`config.mk`:
```
export PLATFORM = asap7
export DESIGN_NAME = alu_exec_unit
export DESIGN_NICKNAME = d
export VERILOG_FILES = /design/src/rtl/alu_exec_unit.sv
export SDC_FILE = /design/constraint.sdc
export NUM_CORES = 1
export LEC_CHECK = 0
export BUFFER_PORTS_ARGS = -buffer_cell BUFx2_ASAP7_75t_R
export CAP_MARGIN = 20
export CORE_MARGIN = 1
export CORE_UTILIZATION = 62
export CORNER = TC
export CTS_BUF_LIST = BUFx2_ASAP7_75t_R BUFx4_ASAP7_75t_R BUFx8_ASAP7_75t_R
export DETAILED_ROUTE_END_ITERATION = 8
export GPL_ROUTABILITY_DRIVEN = 0
export PLACE_DENSITY = 0.86
export SETUP_SLACK_MARGIN = 15.0
export SLEW_MARGIN = 20
export SYNTH_ARGS = -nofsm -noshare
export SYNTH_HDL_FRONTEND = slang
export SYNTH_SLANG_ARGS = --single-unit
export TNS_END_PERCENT = 50
```
`constraint.sdc`:
```
# times in ps, capacitances in fF
create_clock -name clk -period 610 [get_ports clk]
set_input_delay 30.5 -clock clk [delete_from_list [all_inputs] [get_ports clk]]
set_output_delay 30.5 -clock clk [all_outputs]
set_load 2 [all_outputs]
```
`src/rtl/alu_exec_unit.sv`:
```
// Handshaked ALU execution unit: single-cycle arithmetic/logic ops, and
// bit-serial shifts that take one cycle per bit of shift amount.
module alu_exec_unit #(
   parameter int XLEN = 32
) (
   input  logic            clk,
   input  logic            rst_n,
   input  logic            in_valid,
   output logic            in_ready,
   input  logic [3:0]      control_sig,
   input  logic [XLEN-1:0] op_a,
   input  logic [XLEN-1:0] op_b,
   output logic            out_valid,
   input  logic            out_ready,
   output logic [XLEN-1:0] result,
   output logic            zero,
   output logic            illegal
);

   // Handshake: a transfer happens on a rising edge where valid and ready
   // are both high; the producer holds its payload stable until then.

   localparam logic [1:0] ST_IDLE  = 2'd0;
   localparam logic [1:0] ST_SHIFT = 2'd1;
   localparam logic [1:0] ST_DONE  = 2'd2;

   localparam logic [1:0] SK_SLL = 2'd0;
   localparam logic [1:0] SK_SRL = 2'd1;
   localparam logic [1:0] SK_SRA = 2'd2;

   logic [1:0]      state_q,   state_d;
   logic [XLEN-1:0] result_q,  result_d;
   logic            illegal_q, illegal_d;
   logic [XLEN-1:0] acc_q,     acc_d;
   logic [4:0]      cnt_q,     cnt_d;
   logic [1:0]      kind_q,    kind_d;
   logic [XLEN-1:0] acc_step;

   always_comb begin
      case (kind_q)
         SK_SLL:  acc_step = {acc_q[XLEN-2:0], 1'b0};
         SK_SRL:  acc_step = {1'b0, acc_q[XLEN-1:1]};
         SK_SRA:  acc_step = {acc_q[XLEN-1], acc_q[XLEN-1:1]};
         default: acc_step = acc_q;
      endcase
   end

   always_comb begin
      state_d   = state_q;
      result_d  = result_q;
      illegal_d = illegal_q;
      acc_d     = acc_q;
      cnt_d     = cnt_q;
      kind_d    = kind_q;
      case (state_q)
         ST_IDLE: begin
            if (in_valid) begin
               illegal_d = 1'b0;
               state_d   = ST_DONE;
               result_d  = '0;
               case (control_sig)
                  4'b0000: result_d = op_a + op_b;
                  4'b1000: result_d = op_a - op_b;
                  4'b0010: result_d[0] = $signed(op_a) < $signed(op_b);
                  4'b0011: result_d[0] = op_a < op_b;
                  4'b0100: result_d = op_a ^ op_b;
                  4'b0110: result_d = op_a | op_b;
                  4'b0111: result_d = op_a & op_b;
                  4'b0001, 4'b0101, 4'b1101: begin
                     kind_d = (control_sig == 4'b0001) ? SK_SLL :
                              (control_sig == 4'b0101) ? SK_SRL : SK_SRA;
                     // A zero shift amount skips the serial phase entirely.
                     if (op_b[4:0] == 5'd0) begin
                        result_d = op_a;
                     end else begin
                        acc_d   = op_a;
                        cnt_d   = op_b[4:0];
                        state_d = ST_SHIFT;
                     end
                  end
                  default: illegal_d = 1'b1;
               endcase
            end
         end
         ST_SHIFT: begin
            acc_d = acc_step;
            cnt_d = cnt_q - 5'd1;
            // Result register only sees the final value, never partial shifts.
            if (cnt_q == 5'd1) begin
               result_d = acc_step;
               state_d  = ST_DONE;
            end
         end
         ST_DONE: begin
            if (out_ready) state_d = ST_IDLE;
         end
         default: state_d = ST_IDLE;
      endcase
   end

   always_ff @(posedge clk or negedge rst_n) begin
      if (!rst_n) begin
         state_q   <= ST_IDLE;
         result_q  <= '0;
         illegal_q <= 1'b0;
         acc_q     <= '0;
         cnt_q     <= 5'd0;
         kind_q    <= SK_SLL;
      end else begin
         state_q   <= state_d;
         result_q  <= result_d;
         illegal_q <= illegal_d;
         acc_q     <= acc_d;
         cnt_q     <= cnt_d;
         kind_q    <= kind_d;
      end
   end

   assign in_ready  = (state_q == ST_IDLE);
   assign out_valid = (state_q == ST_DONE);
   assign result    = result_q;
   assign zero      = (result_q == '0);
   assign illegal   = illegal_q;

endmodule

```
[After elaboration in Yosys (flattened, before gate mapping)]
Cells that the tools add are included.
Storage, ports and cells
  register bits: 74
  logic and storage cells: 70
Cells by class
  add/subtract/negate cells: 3
  order comparisons: 2
  equal/unequal tests: 19
  muxes and demuxes: 24
  bitwise logic cells: 3
  reduce and logical (&&, ||, !) cells: 13
Operators with widths (number)
  two-way mux 32 bit: 6
  one-hot mux 31 bit (6 select lines): 1
  one-hot mux 32 bit (2 select lines): 2
  one-hot mux 32 bit (3 select lines): 1
  < comparator 32 bit: 2
  adder 32 bit: 1
  bitwise AND 32 bit: 1
  zero test 32 bit: 1
  OR 32 bit: 1
  subtractor 32 bit: 1
  XOR 32 bit: 1
  equality test 4 x 3 -> 1 bit, second input constant: 4
  two-way mux 5 bit: 3
  two-way mux 2 bit: 7
  one-hot mux 5 bit (2 select lines): 1
  OR reduction 10 bit: 1
  AND reduction 3 bit: 3
  equality test 4 x 2 -> 1 bit, second input constant: 2
  equality test 4 bit, second input constant: 2
  one-hot mux 1 bit (8 select lines): 1
  inequality test 2 bit, second input constant: 3
  one-hot mux 2 bit (3 select lines): 1
  equality test 5 x 1 -> 1 bit, second input constant: 1
  zero test 5 bit: 1
  12 further kinds: 16

[Longest topological paths before layout]
Gate-level depths: netlist of the first run.
  word-level depth: 5
  gate-level depth with buffers: 17

[Worst setup path after synthesis of the first run]
Ideal clock, no wire load.
  kind: input port to flip-flop
  start: input op_a[17]
  end: register result_q[0], in the netlist result[0]
  setup time: 8.7 ps
  data arrival time: 481.8 ps
  data required time: 601.3 ps
  setup slack: 119.5 ps
  cell stages on the path: 17
  buffers on the path: 1
  cells stage by stage: BUFx2 -> XNOR2x2 -> AND4x1 -> AND2x2 -> NAND2x1 -> OA21x2 -> OA31x2 -> AO221x1 -> MAJx2 -> MAJx2 -> MAJx2 -> FAx1 -> INVx1 -> AO32x1 -> AO221x1 -> AND3x1 -> AO221x1
Between the ends
  cells in the longest elaborated chain, start to end: 4
  elaborated cells between the ends (all ways): 5
  classes of those cells: 2 x order compare; 3 x mux
RTL lines
  start: declaration: RTL line 11  | input logic [XLEN-1:0] op_a,
  < comparator 32 bit, on equally long branches: RTL line 65, 64
  one-hot mux 1 bit (8 select lines) (*): RTL line 61  | case (control_sig)
  two-way mux 32 bit (*): RTL line 57  | if (in_valid) begin
  one-hot mux 32 bit (2 select lines) (*): RTL line 55  | case (state_q)
  end signal: assignment: RTL line 111  | result_q <= result_d;
  end: declaration: RTL line 32  | logic [XLEN-1:0] result_q, result_d;
Every way passes the cells marked *; elsewhere a longest branch is shown, timed or not. The select of a mux whose other input is x is not followed.
A chain may end at the register's enable or synchronous reset.

[Worst setup path in the final report of the first run]
  start: input op_a[20]
  end: register result_q[0], in the netlist result[0]
The elaborated chain is that of the path after synthesis.

==> results of run 1 <==
## cell families (layout without fill, tap and decap cells)
logic type	after synthesis	in the layout
flops	74	74
compound gates	505	505
simple gates	425	425
xor+xnor	62	62
other cells	1	74
fa+ha+maj	62	62
buf+inv	253	284
## report_power, final
group | internal (mW) | leakage, nW | switching (mW)
clock | 0.0365 | 1.88 | 0.0560
combinational | 0.363 | 105 | 0.384
sequential | 0.239 | 12.6 | 0.0770
total | 0.639 | 119 | 0.517
## what timing repair did
item | 4_1_cts | 5_1_grt
setup buffers | 0 | 0
hold buffers | 0 | 1
endpoints found under the hold margin | 0 | 1
## area by class of cell
cell class | count | area (um2) | share of cell area
Multi-Input combinational cell | 1054 | 113 | 0.685
Sequential cell | 74 | 28.1 | 0.170
Timing Repair Buffer | 122 | 9.39 | 0.0568
Inverter | 146 | 6.39 | 0.0386
Tap cell | 116 | 3.38 | 0.0204
Tie cell | 74 | 3.24 | 0.0196
Clock buffer | 10 | 1.09 | 0.00661
Clock inverter | 6 | 0.496 | 0.00300
## worst min-delay path by stage
stage                         startpoint          to  slack [ps]  cells after the start
final                              rst_n  result[23]           4                      1
after global placement        result[21]  result[21]          61                      1
after floorplan                    rst_n    acc_q[0]           9                      0
after CTS                      out_ready  state_q[1]         0.5                      4
after global routing      control_sig[2]   kind_q[0]           2                      2
after detailed placement      result[21]  result[21]          62                      1
## cell usage after synthesis, drive strengths merged
library cell  count  share of area
BUF             107          0.052
OR3              68          0.038
NAND2            85          0.048
AND4             19          0.012
TIEHI             1        0.00028
OA22              4         0.0037
OAI21            11         0.0082
AOI22             5         0.0047
AND3             57          0.032
XOR2             27          0.028
OA31              3         0.0042
AO22              6         0.0051
AO31             11          0.016
AO32             10         0.0075
OA222             2         0.0022
XNOR2            35          0.036
OA21             99          0.065
AND2            105          0.060
AOI21            21          0.016
AO33              1        0.00093
NAND3             2         0.0021
AOI211            8         0.0090
MAJ              59          0.050
AO211             3         0.0045
AO21            185           0.10
AOI221            5         0.0065
INV             146          0.041
FA                3         0.0039
NOR2             66          0.037
OR5               2         0.0015
AND5              7         0.0052
AO221            41          0.038
OAI22            12          0.011
OR4               4         0.0026
OA211            78          0.058
OR2              10         0.0056
DFFASRHQN        74           0.18
## critical path: cells and delay by family
family / cells / cell delay [ps]
buffers and inverters: 2 / 38
AO/OA/AOI/OAI: 6 / 180
XOR/XNOR: 1 / 44
adder cells (fa/ha/maj): 4 / 111
AND/OR/NAND/NOR: 4 / 107
## sequential cells by signal (all words and copies together) (netlist names)
name / cells
acc_q: 32
result: 32
cnt_q: 5
kind_q: 2
state_q: 2
illegal: 1
## through the flow
stage                     hold slack, ps   util
after floorplan                     9.34      -
after global placement              60.9  0.660
after detailed placement            62.0  0.660
after CTS                          0.502  0.666
after global routing                2.27  0.668
final                               4.28  0.668
## per-layer routing
layer,vias to the layer above,track usage,share of wire
M6,0,0,0
M7,-,0,0
M4,151,0.0343,0.17
M1,5025,-,-
M3,1432,0.307,0.48
M2,7349,0.358,0.31
M5,2,0.0366,0.036
==> impl_metrics.toml, run 1 <==
[run_status]
outcome = "finished, final reports clean"

[global_route]
grt_overflow = 0
grt_max_degree = 50
track_usage = 0.151
grt_pass1_vias = 12000
grt_pass1_wl_um = 6240

[route]
vias = 14000
drt-total-wl_um = 4140
route.m3.wl_um = 1990
initialDrtViolationCount = 512
via_per_inst = 8.71
routedWlPerCell_um = 2.58
drcViolationCount = 0
dr_wl_m4_um = 711
wl_m2_um = 1290
drtAntennaViolNets = 0
dr.pass1.iters = 6

[clock_network]
cts_tree = "done"
path_clk_slew_ps = 26
cts_max_path_buffers = 2
numCtsBuffers = 9
htree_levels = 3
cts_sinks = 74
clk_latency_ps = 66
clockRootBuffer = "BUFx4"
post_cts_resized = 0

[setup_path]
r2r_slack_ps = 177
r2r-start = "kind_q[1]"
critPathLaunch = "op_a[20]"
setup.worst_path.class = "input port to register"
cp-endpoint = "result[0]"
slowest_stage = "AND4x1"
crit_path_start_kind = "input port"
critPathMaxFanout = 9
reg2reg_depth = 7
cpPeakStageDelay_ps = 45
reg2reg_to = "result[2]"
worstPathCellList = "BUFx2, XNOR2x2, AND4x1, AND2x2, NAND2x1, OA21x2, OA31x2, AO221x1, MAJx2, MAJx2, MAJx2, FAx1, INVx1, AO32x1, AO221x1, AND3x1, AO221x1"
crit_path_end_kind = "register"
required_ps = 669
critPathArrivalTime_ps = 516

[cells_and_area]
layout_commonest_cell = "AO21x1"
drive_gt1_frac = 0.388
mostFrequentLayoutCells = "AO21x1 (183), INVx1 (146), BUFx2 (108)"
fin_nets = 1556
areaGrowthSynthToFinish_pct = 6.02
layout.filler_cells = 1354
fin_area_um2 = 165
diodes = 0
final_cells = 1602

[logic_synthesis]
synthAdderAreaFrac = 0.0535
synth-xor-area-share = 0.0640
postSynthAreaPerCell_um2 = 0.113
synth_compound_area_frac = 0.365
netlist_area_um2 = 156
yosys.area_share.simple = 0.244
synth_seq_cells = 74
yosysSeqAreaShare = 0.180
postSynthCellCount = 1382
yosys_warnings = 1
synth_comb_area_leader = "compound AO/OA/AOI/OAI gates"
synth_cell_type_count = 45

[die]
die_area_um2 = 319
initial_core_util = 0.630
die_w_um = 17.9
die_y_um = 17.9
rows = 58
io_pins = 108
core_area_um2 = 248

[power_and_ir_drop]
p_leak_nw = 119
pwr_density_cell_nw_per_um2 = 6990
irDropWorstVdd_mv = 3.35
finalPower_mw = 1.16

[timing]
finalSetupTns_ps = 0
fin_ws_ps = 153
drv_slew = 0
hold_viol = 0
timing.fmax_ghz = 2.19
fin_skew_ps = 5.09
rsz0062_at_grt = "no"
period_minus_slack_ps = 457
maxSlewHeadroom = 0.311
post-route-period-util = 0.749
tightest_slew_ps = 220
setup_viol = 0

[placement]
dp_hpwl_um = 3190
placed_area_um2 = 163
dp_worst_setup_slack_ps = 90.9
io_buffers = 107
dp_cells = 1583

[worst_hold_path]
hp-class = "input port to asynchronous set/reset pin"

[run]
max_cap_viol_count = 0
Note: power is estimated with default switching activity, not from simulation.
==> inputs of run 2 (changes only) <==
--- a/config.mk
+++ b/config.mk
@@ -8,12 +8,12 @@
 export BUFFER_PORTS_ARGS = -buffer_cell BUFx2_ASAP7_75t_R
 export CAP_MARGIN = 20
 export CORE_MARGIN = 1
-export CORE_UTILIZATION = 62
+export CORE_UTILIZATION = 56
 export CORNER = TC
 export CTS_BUF_LIST = BUFx2_ASAP7_75t_R BUFx4_ASAP7_75t_R BUFx8_ASAP7_75t_R
 export DETAILED_ROUTE_END_ITERATION = 8
 export GPL_ROUTABILITY_DRIVEN = 0
-export PLACE_DENSITY = 0.86
+export PLACE_DENSITY = 0.82
 export SETUP_SLACK_MARGIN = 15.0
 export SLEW_MARGIN = 20
 export SYNTH_ARGS = -nofsm -noshare
==> constraint.sdc (replaced) <==
# times in ps, capacitances in fF
create_clock -name clk -period 375 [get_ports clk]
set_input_delay 18.75 -clock clk [delete_from_list [all_inputs] [get_ports clk]]
set_output_delay 18.75 -clock clk [all_outputs]
set_load 2 [all_outputs]
==> impl_metrics.toml, run 2 (same netlist as run 1, synthesis figures left out) <==
[power_and_ir_drop]
switching_share = 0.436
clkPwrFrac = 0.077
power_switching_uw = 859
seq_power_share = 0.254
intPower_mw = 1.11
combPwrFrac = 0.670
finalPower_mw = 1.97
p_leak_nw = 145
irDropWorstVdd_mv = 6.42
pwr_density_cell_nw_per_um2 = 10700

[placement]
dp_hpwl_um = 3550
io_buffers = 107
placed_area_um2 = 182
dp_cells = 1785

[global_route]
grt_pass1_wl_um = 6670
grt_overflow = 0
grt_max_degree = 59
grt_pass1_vias = 13100
track_usage = 0.151

[clock_network]
cts_sinks = 74
path_clk_slew_ps = 24
numCtsBuffers = 9
cts_tree = "done"
cts_max_path_buffers = 2
clockRootBuffer = "BUFx4"
clk_latency_ps = 65
htree_levels = 3

[timing]
rsz0062_at_grt = "yes"
timing.fmax_ghz = 2.53
post-route-period-util = 1.05
drv_slew = 0
hold_viol = 0
fin_ws_ps = -20.5
period_minus_slack_ps = 396
maxSlewHeadroom = 0.559
tightest_slew_ps = 141
fin_skew_ps = 4.26
setup_viol = 2

[setup_path]
crit_path_end_kind = "register"
crit_path_start_kind = "input port"
required_ps = 433
critPathArrivalTime_ps = 453
setup.worst_path.class = "input port to register"
critPathMaxFanout = 4

[cells_and_area]
fin_nets = 1757
multi_input_area_um2 = 114
layout.filler_cells = 1477
register_area_um2 = 28.1
areaGrowthSynthToFinish_pct = 18.4
diodes = 0
fin_area_um2 = 185
mostFrequentLayoutCells = "BUFx3 (197), AO21x1 (183), INVx1 (145)"
layout_commonest_cell = "BUFx3"
final_cells = 1809
drive_gt1_frac = 0.462

[route]
dr_wl_m4_um = 736
initialDrtViolationCount = 366
drt-total-wl_um = 4390
drtAntennaViolNets = 0
route.m3.wl_um = 2180
wl_m2_um = 1320
drcViolationCount = 0
dr.pass1.iters = 4
vias = 14700
via_per_inst = 8.15
routedWlPerCell_um = 2.42

[run_status]
outcome = "complete, but fails checks"
violations = "setup timing"

[die]
die_y_um = 18.7
die_w_um = 18.7
die_area_um2 = 349
rows = 61
initial_core_util = 0.570
core_area_um2 = 274
io_pins = 108

[worst_hold_path]
hp-class = "input port to asynchronous set/reset pin"

[run]
max_cap_viol_count = 0
## run 2: changes by cell type in the layout (fill, tap and decap cells not counted), moves of 2 or more
cell,change
AND2x2,-5
BUFx2,-3
BUFx3,+188
INVx2,+2
BUFx12f,+2
AND2x4,+5
BUFx6f,+13
INVx4,-2
## run 2: cell type report
class                           instances  area share
Multi-Input combinational cell       1054       0.616
Timing Repair Buffer                  323       0.152
Sequential cell                        74       0.152
Clock inverter                          5     0.00182
Tie cell                               74      0.0175
Clock buffer                           11     0.00687
Inverter                              146      0.0346
Tap cell                              122      0.0193
## run 2: per-stage QoR
| stage | hold slack [ps] | TNS [ps] | utilization | setup slack (ps) |
|---|---|---|---|---|
| detailed placement | 31.8 | -722 | 0.663 | -97.0 |
| floorplan | -2.41 | -190 | - | -87.7 |
| finish | 2.43 | -28.3 | 0.674 | -20.5 |
| CTS | 2.57 | -30.8 | 0.673 | -23.4 |
| global placement | 30.7 | -656 | 0.663 | -95.0 |
| global route | 1.76 | -36.1 | 0.674 | -24.5 |
## run 2: routing by layer
metal | share of wire | global-route usage | vias to the layer above
M6 | 0 | 0 | 0
M5 | 0.034 | 0.0362 | 0
M7 | 0 | 0 | -
M1 | - | - | 5426
M2 | 0.30 | 0.345 | 7785
M4 | 0.17 | 0.0313 | 145
M3 | 0.50 | 0.319 | 1390
## run 2: path summary, 6_finish.rpt
kind                       slack [ps]  startpoint          to  cells past startpoint
min in group clk                    3    op_a[30]   acc_q[30]                      3
min reg2reg                        62  result[21]  result[21]                      1
max reg2reg                        32  state_q[0]  result[12]                      7
min                                 2       rst_n   acc_q[25]                      4
max in group asynchronous         324       rst_n    acc_q[5]                      4
max                               -21    op_b[18]   result[0]                     17
## run 2: worst max-delay path: stages
cell and delay [ps]:
BUFx3 15, XNOR2x2 30, AND4x2 40, AND3x1 30, NAND3x1 13, OA21x2 20
OA31x2 27, AO221x1 34, MAJx2 29, MAJx2 26, MAJx2 28, FAx1 23
INVx1 12, AO32x1 28, AO221x1 30, AND3x1 17, AO221x1 30
## run 2: repair_timing
action	CTS	global route
endpoints found under the setup margin	2	6
setup buffers	2	0
hold endpoints to repair	19	0
pin swaps	13	9
gates resized for setup	20	7
hold buffers	6	0
## run 2: power groups by stage
stage,Combinational (mW),Clock [mW],Sequential (mW)
after floorplan,1.04,0,0.486
after global placement,1.27,0,0.500
after detailed placement,1.29,0,0.504
after CTS,1.30,0.150,0.497
after global routing,1.36,0.157,0.506
final,1.32,0.151,0.500
==> inputs of run 3 (changes only) <==
--- a/config.mk
+++ b/config.mk
@@ -13,8 +13,9 @@
 export CTS_BUF_LIST = BUFx2_ASAP7_75t_R BUFx4_ASAP7_75t_R BUFx8_ASAP7_75t_R
 export DETAILED_ROUTE_END_ITERATION = 8
 export GPL_ROUTABILITY_DRIVEN = 0
-export PLACE_DENSITY = 0.82
+export PLACE_DENSITY = 0.8
 export SETUP_SLACK_MARGIN = 15.0
+export SKIP_LAST_GASP = 1
 export SLEW_MARGIN = 20
 export SYNTH_ARGS = -nofsm -noshare
 export SYNTH_HDL_FRONTEND = slang
==> impl_metrics.toml, run 3 (same netlist as run 1, synthesis figures left out) <==
[clock_network]
cts_tree = "done"
clk_latency_ps = 65
htree_levels = 3
numCtsBuffers = 9
clockRootBuffer = "BUFx4"
cts_max_path_buffers = 2
path_clk_slew_ps = 25
cts_sinks = 74

[timing]
period_minus_slack_ps = 395
fin_ws_ps = -19.9
setup_viol = 2
drv_slew = 0
timing.fmax_ghz = 2.53
rsz0062_at_grt = "yes"
post-route-period-util = 1.05
hold_viol = 0
maxSlewHeadroom = 0.524
tightest_slew_ps = 152
fin_skew_ps = 4.36

[setup_path]
crit_path_end_kind = "register"
worstPathCellList = "BUFx12f, XNOR2x2, BUFx3, AND2x4, AO32x1, AO221x1, INVx1, AND3x1, AO221x1, MAJx2, MAJx2, MAJx2, FAx1, INVx1, AO32x1, AO221x1, AND3x1, AO221x1"
cp_top_family = "compound AO/OA/AOI/OAI gates"
required_ps = 422
crit_buf_inv = 4
cpMostUsedCell = "AO221x1"
slowest_stage = "XNOR2x2"
critPathArrivalTime_ps = 442
crit_path_start_kind = "input port"
critPathMaxFanout = 2
cpPeakStageDelay_ps = 36
setup.worst_path.class = "input port to register"

[route]
via_per_inst = 8.09
drcViolationCount = 0
initialDrtViolationCount = 456
dr.pass1.iters = 4
drtAntennaViolNets = 0
vias = 14600
drt-total-wl_um = 4360
routedWlPerCell_um = 2.41

[run_status]
outcome = "complete, but fails checks"
violations = "setup timing"

[placement]
io_buffers = 107
dp_cells = 1782
dp_hpwl_um = 3510

[power_and_ir_drop]
power_switching_uw = 853
pwr_density_cell_nw_per_um2 = 10600
p_leak_nw = 144
irDropWorstVdd_mv = 8.44
seq_power_share = 0.257
clkPwrFrac = 0.077
intPower_mw = 1.10
combPwrFrac = 0.666
switching_share = 0.437

[die]
die_w_um = 18.7
core_area_um2 = 274
io_pins = 108
die_area_um2 = 349
rows = 61
initial_core_util = 0.570
die_y_um = 18.7

[cells_and_area]
layout_commonest_cell = "BUFx3"
drive_gt1_frac = 0.462
mostFrequentLayoutCells = "BUFx3 (205), AO21x1 (183), INVx1 (144)"
finalCoreUtilization = 0.673
fin_nets = 1757
areaGrowthSynthToFinish_pct = 18.1
diodes = 0
layout.filler_cells = 1504
final_cells = 1809

[global_route]
track_usage = 0.148
grt_max_degree = 78
grt_pass1_vias = 12800
grt_overflow = 0
grt_pass1_wl_um = 6560

[run]
max_cap_viol_count = 0

[worst_hold_path]
hp-class = "input port to register"
==> run 3: cell count changes in the layout (fill, tap and decap cells not counted), moves of 2 or more <==
cell	delta
BUFx2	+2
BUFx3	+8
BUFx6f	-12
INVx3	-2
INVx4	+2
==> run 3: metrics by stage <==
step / total power, mW / instance area (um2) / TNS, ps / hold WS, ps / worst slack, ps
finish: 1.95 / 184 / -21.6 / 4.90 / -19.9
global route: 2.01 / 184 / -34.1 / 1.46 / -26.7
detailed placement: 1.78 / 181 / -735 / 33.0 / -97.0
global placement: 1.76 / 181 / -695 / 32.1 / -95.3
CTS: 1.93 / 184 / -23.3 / 1.79 / -21.1
floorplan: 1.53 / 160 / -190 / -2.41 / -87.7
==> run 3: worst paths after layout <==
kind	start	end	slack (ps)	depth (start not counted)
worst max-delay path	op_a[17]	result[0]	-20	18
worst min-delay path	out_ready	state_q[1]	5	5
worst max register to register	state_q[0]	result[24]	20	7
worst min register to register	result[29]	result[29]	62	1
max in group asynchronous	rst_n	result[3]	334	4
min in group asynchronous	rst_n	acc_q[25]	7	4
==> run 3: layout make-up <==
cell class              count  area (um2)  share of cell area
repair buffers            323        27.8               0.151
clock buffers              11        1.17             0.00633
tie cells                  74        3.24              0.0176
well taps                 122        3.56              0.0193
inverters                 146        6.42              0.0348
flip-flops and latches     74        28.1               0.152
multi-input cells        1054         114               0.617
clock inverters             5       0.467             0.00253
==> run 3: worst register-to-register path: cells and delay by family, from the launching register on <==
family	cells	stage delay (ps)
DFF	1	81
and+or+nand+nor	2	76
buffers and inverters	2	80
AOI/OAI and AO/OA	3	113
==> run 3: timing repair <==
action / CTS / global route
pin swaps: 12 / 10
setup buffers: 2 / 2
resized for setup: 19 / 7
hold buffers: 6 / 1
hold endpoints to repair: 20 / 1
endpoints found under the setup margin: 2 / 3
==> run 3: layer usage <==
layer  track usage  vias to the layer above  routed length [um]
M1               -                     5426                   -
M2           0.341                     7710                1330
M3           0.308                     1359                2140
M4          0.0351                      127                 754
M5          0.0332                        6                 131
M6               0                        0                   6
M7               0                        -                   0
==> run 3: power by group through the flow <==
stage	Combinational, mW	Clock [mW]	Sequential (mW)
final	1.30	0.151	0.502
after global routing	1.35	0.157	0.508
after CTS	1.28	0.151	0.500
after detailed placement	1.28	0	0.505
after global placement	1.26	0	0.503
after floorplan	1.04	0	0.486
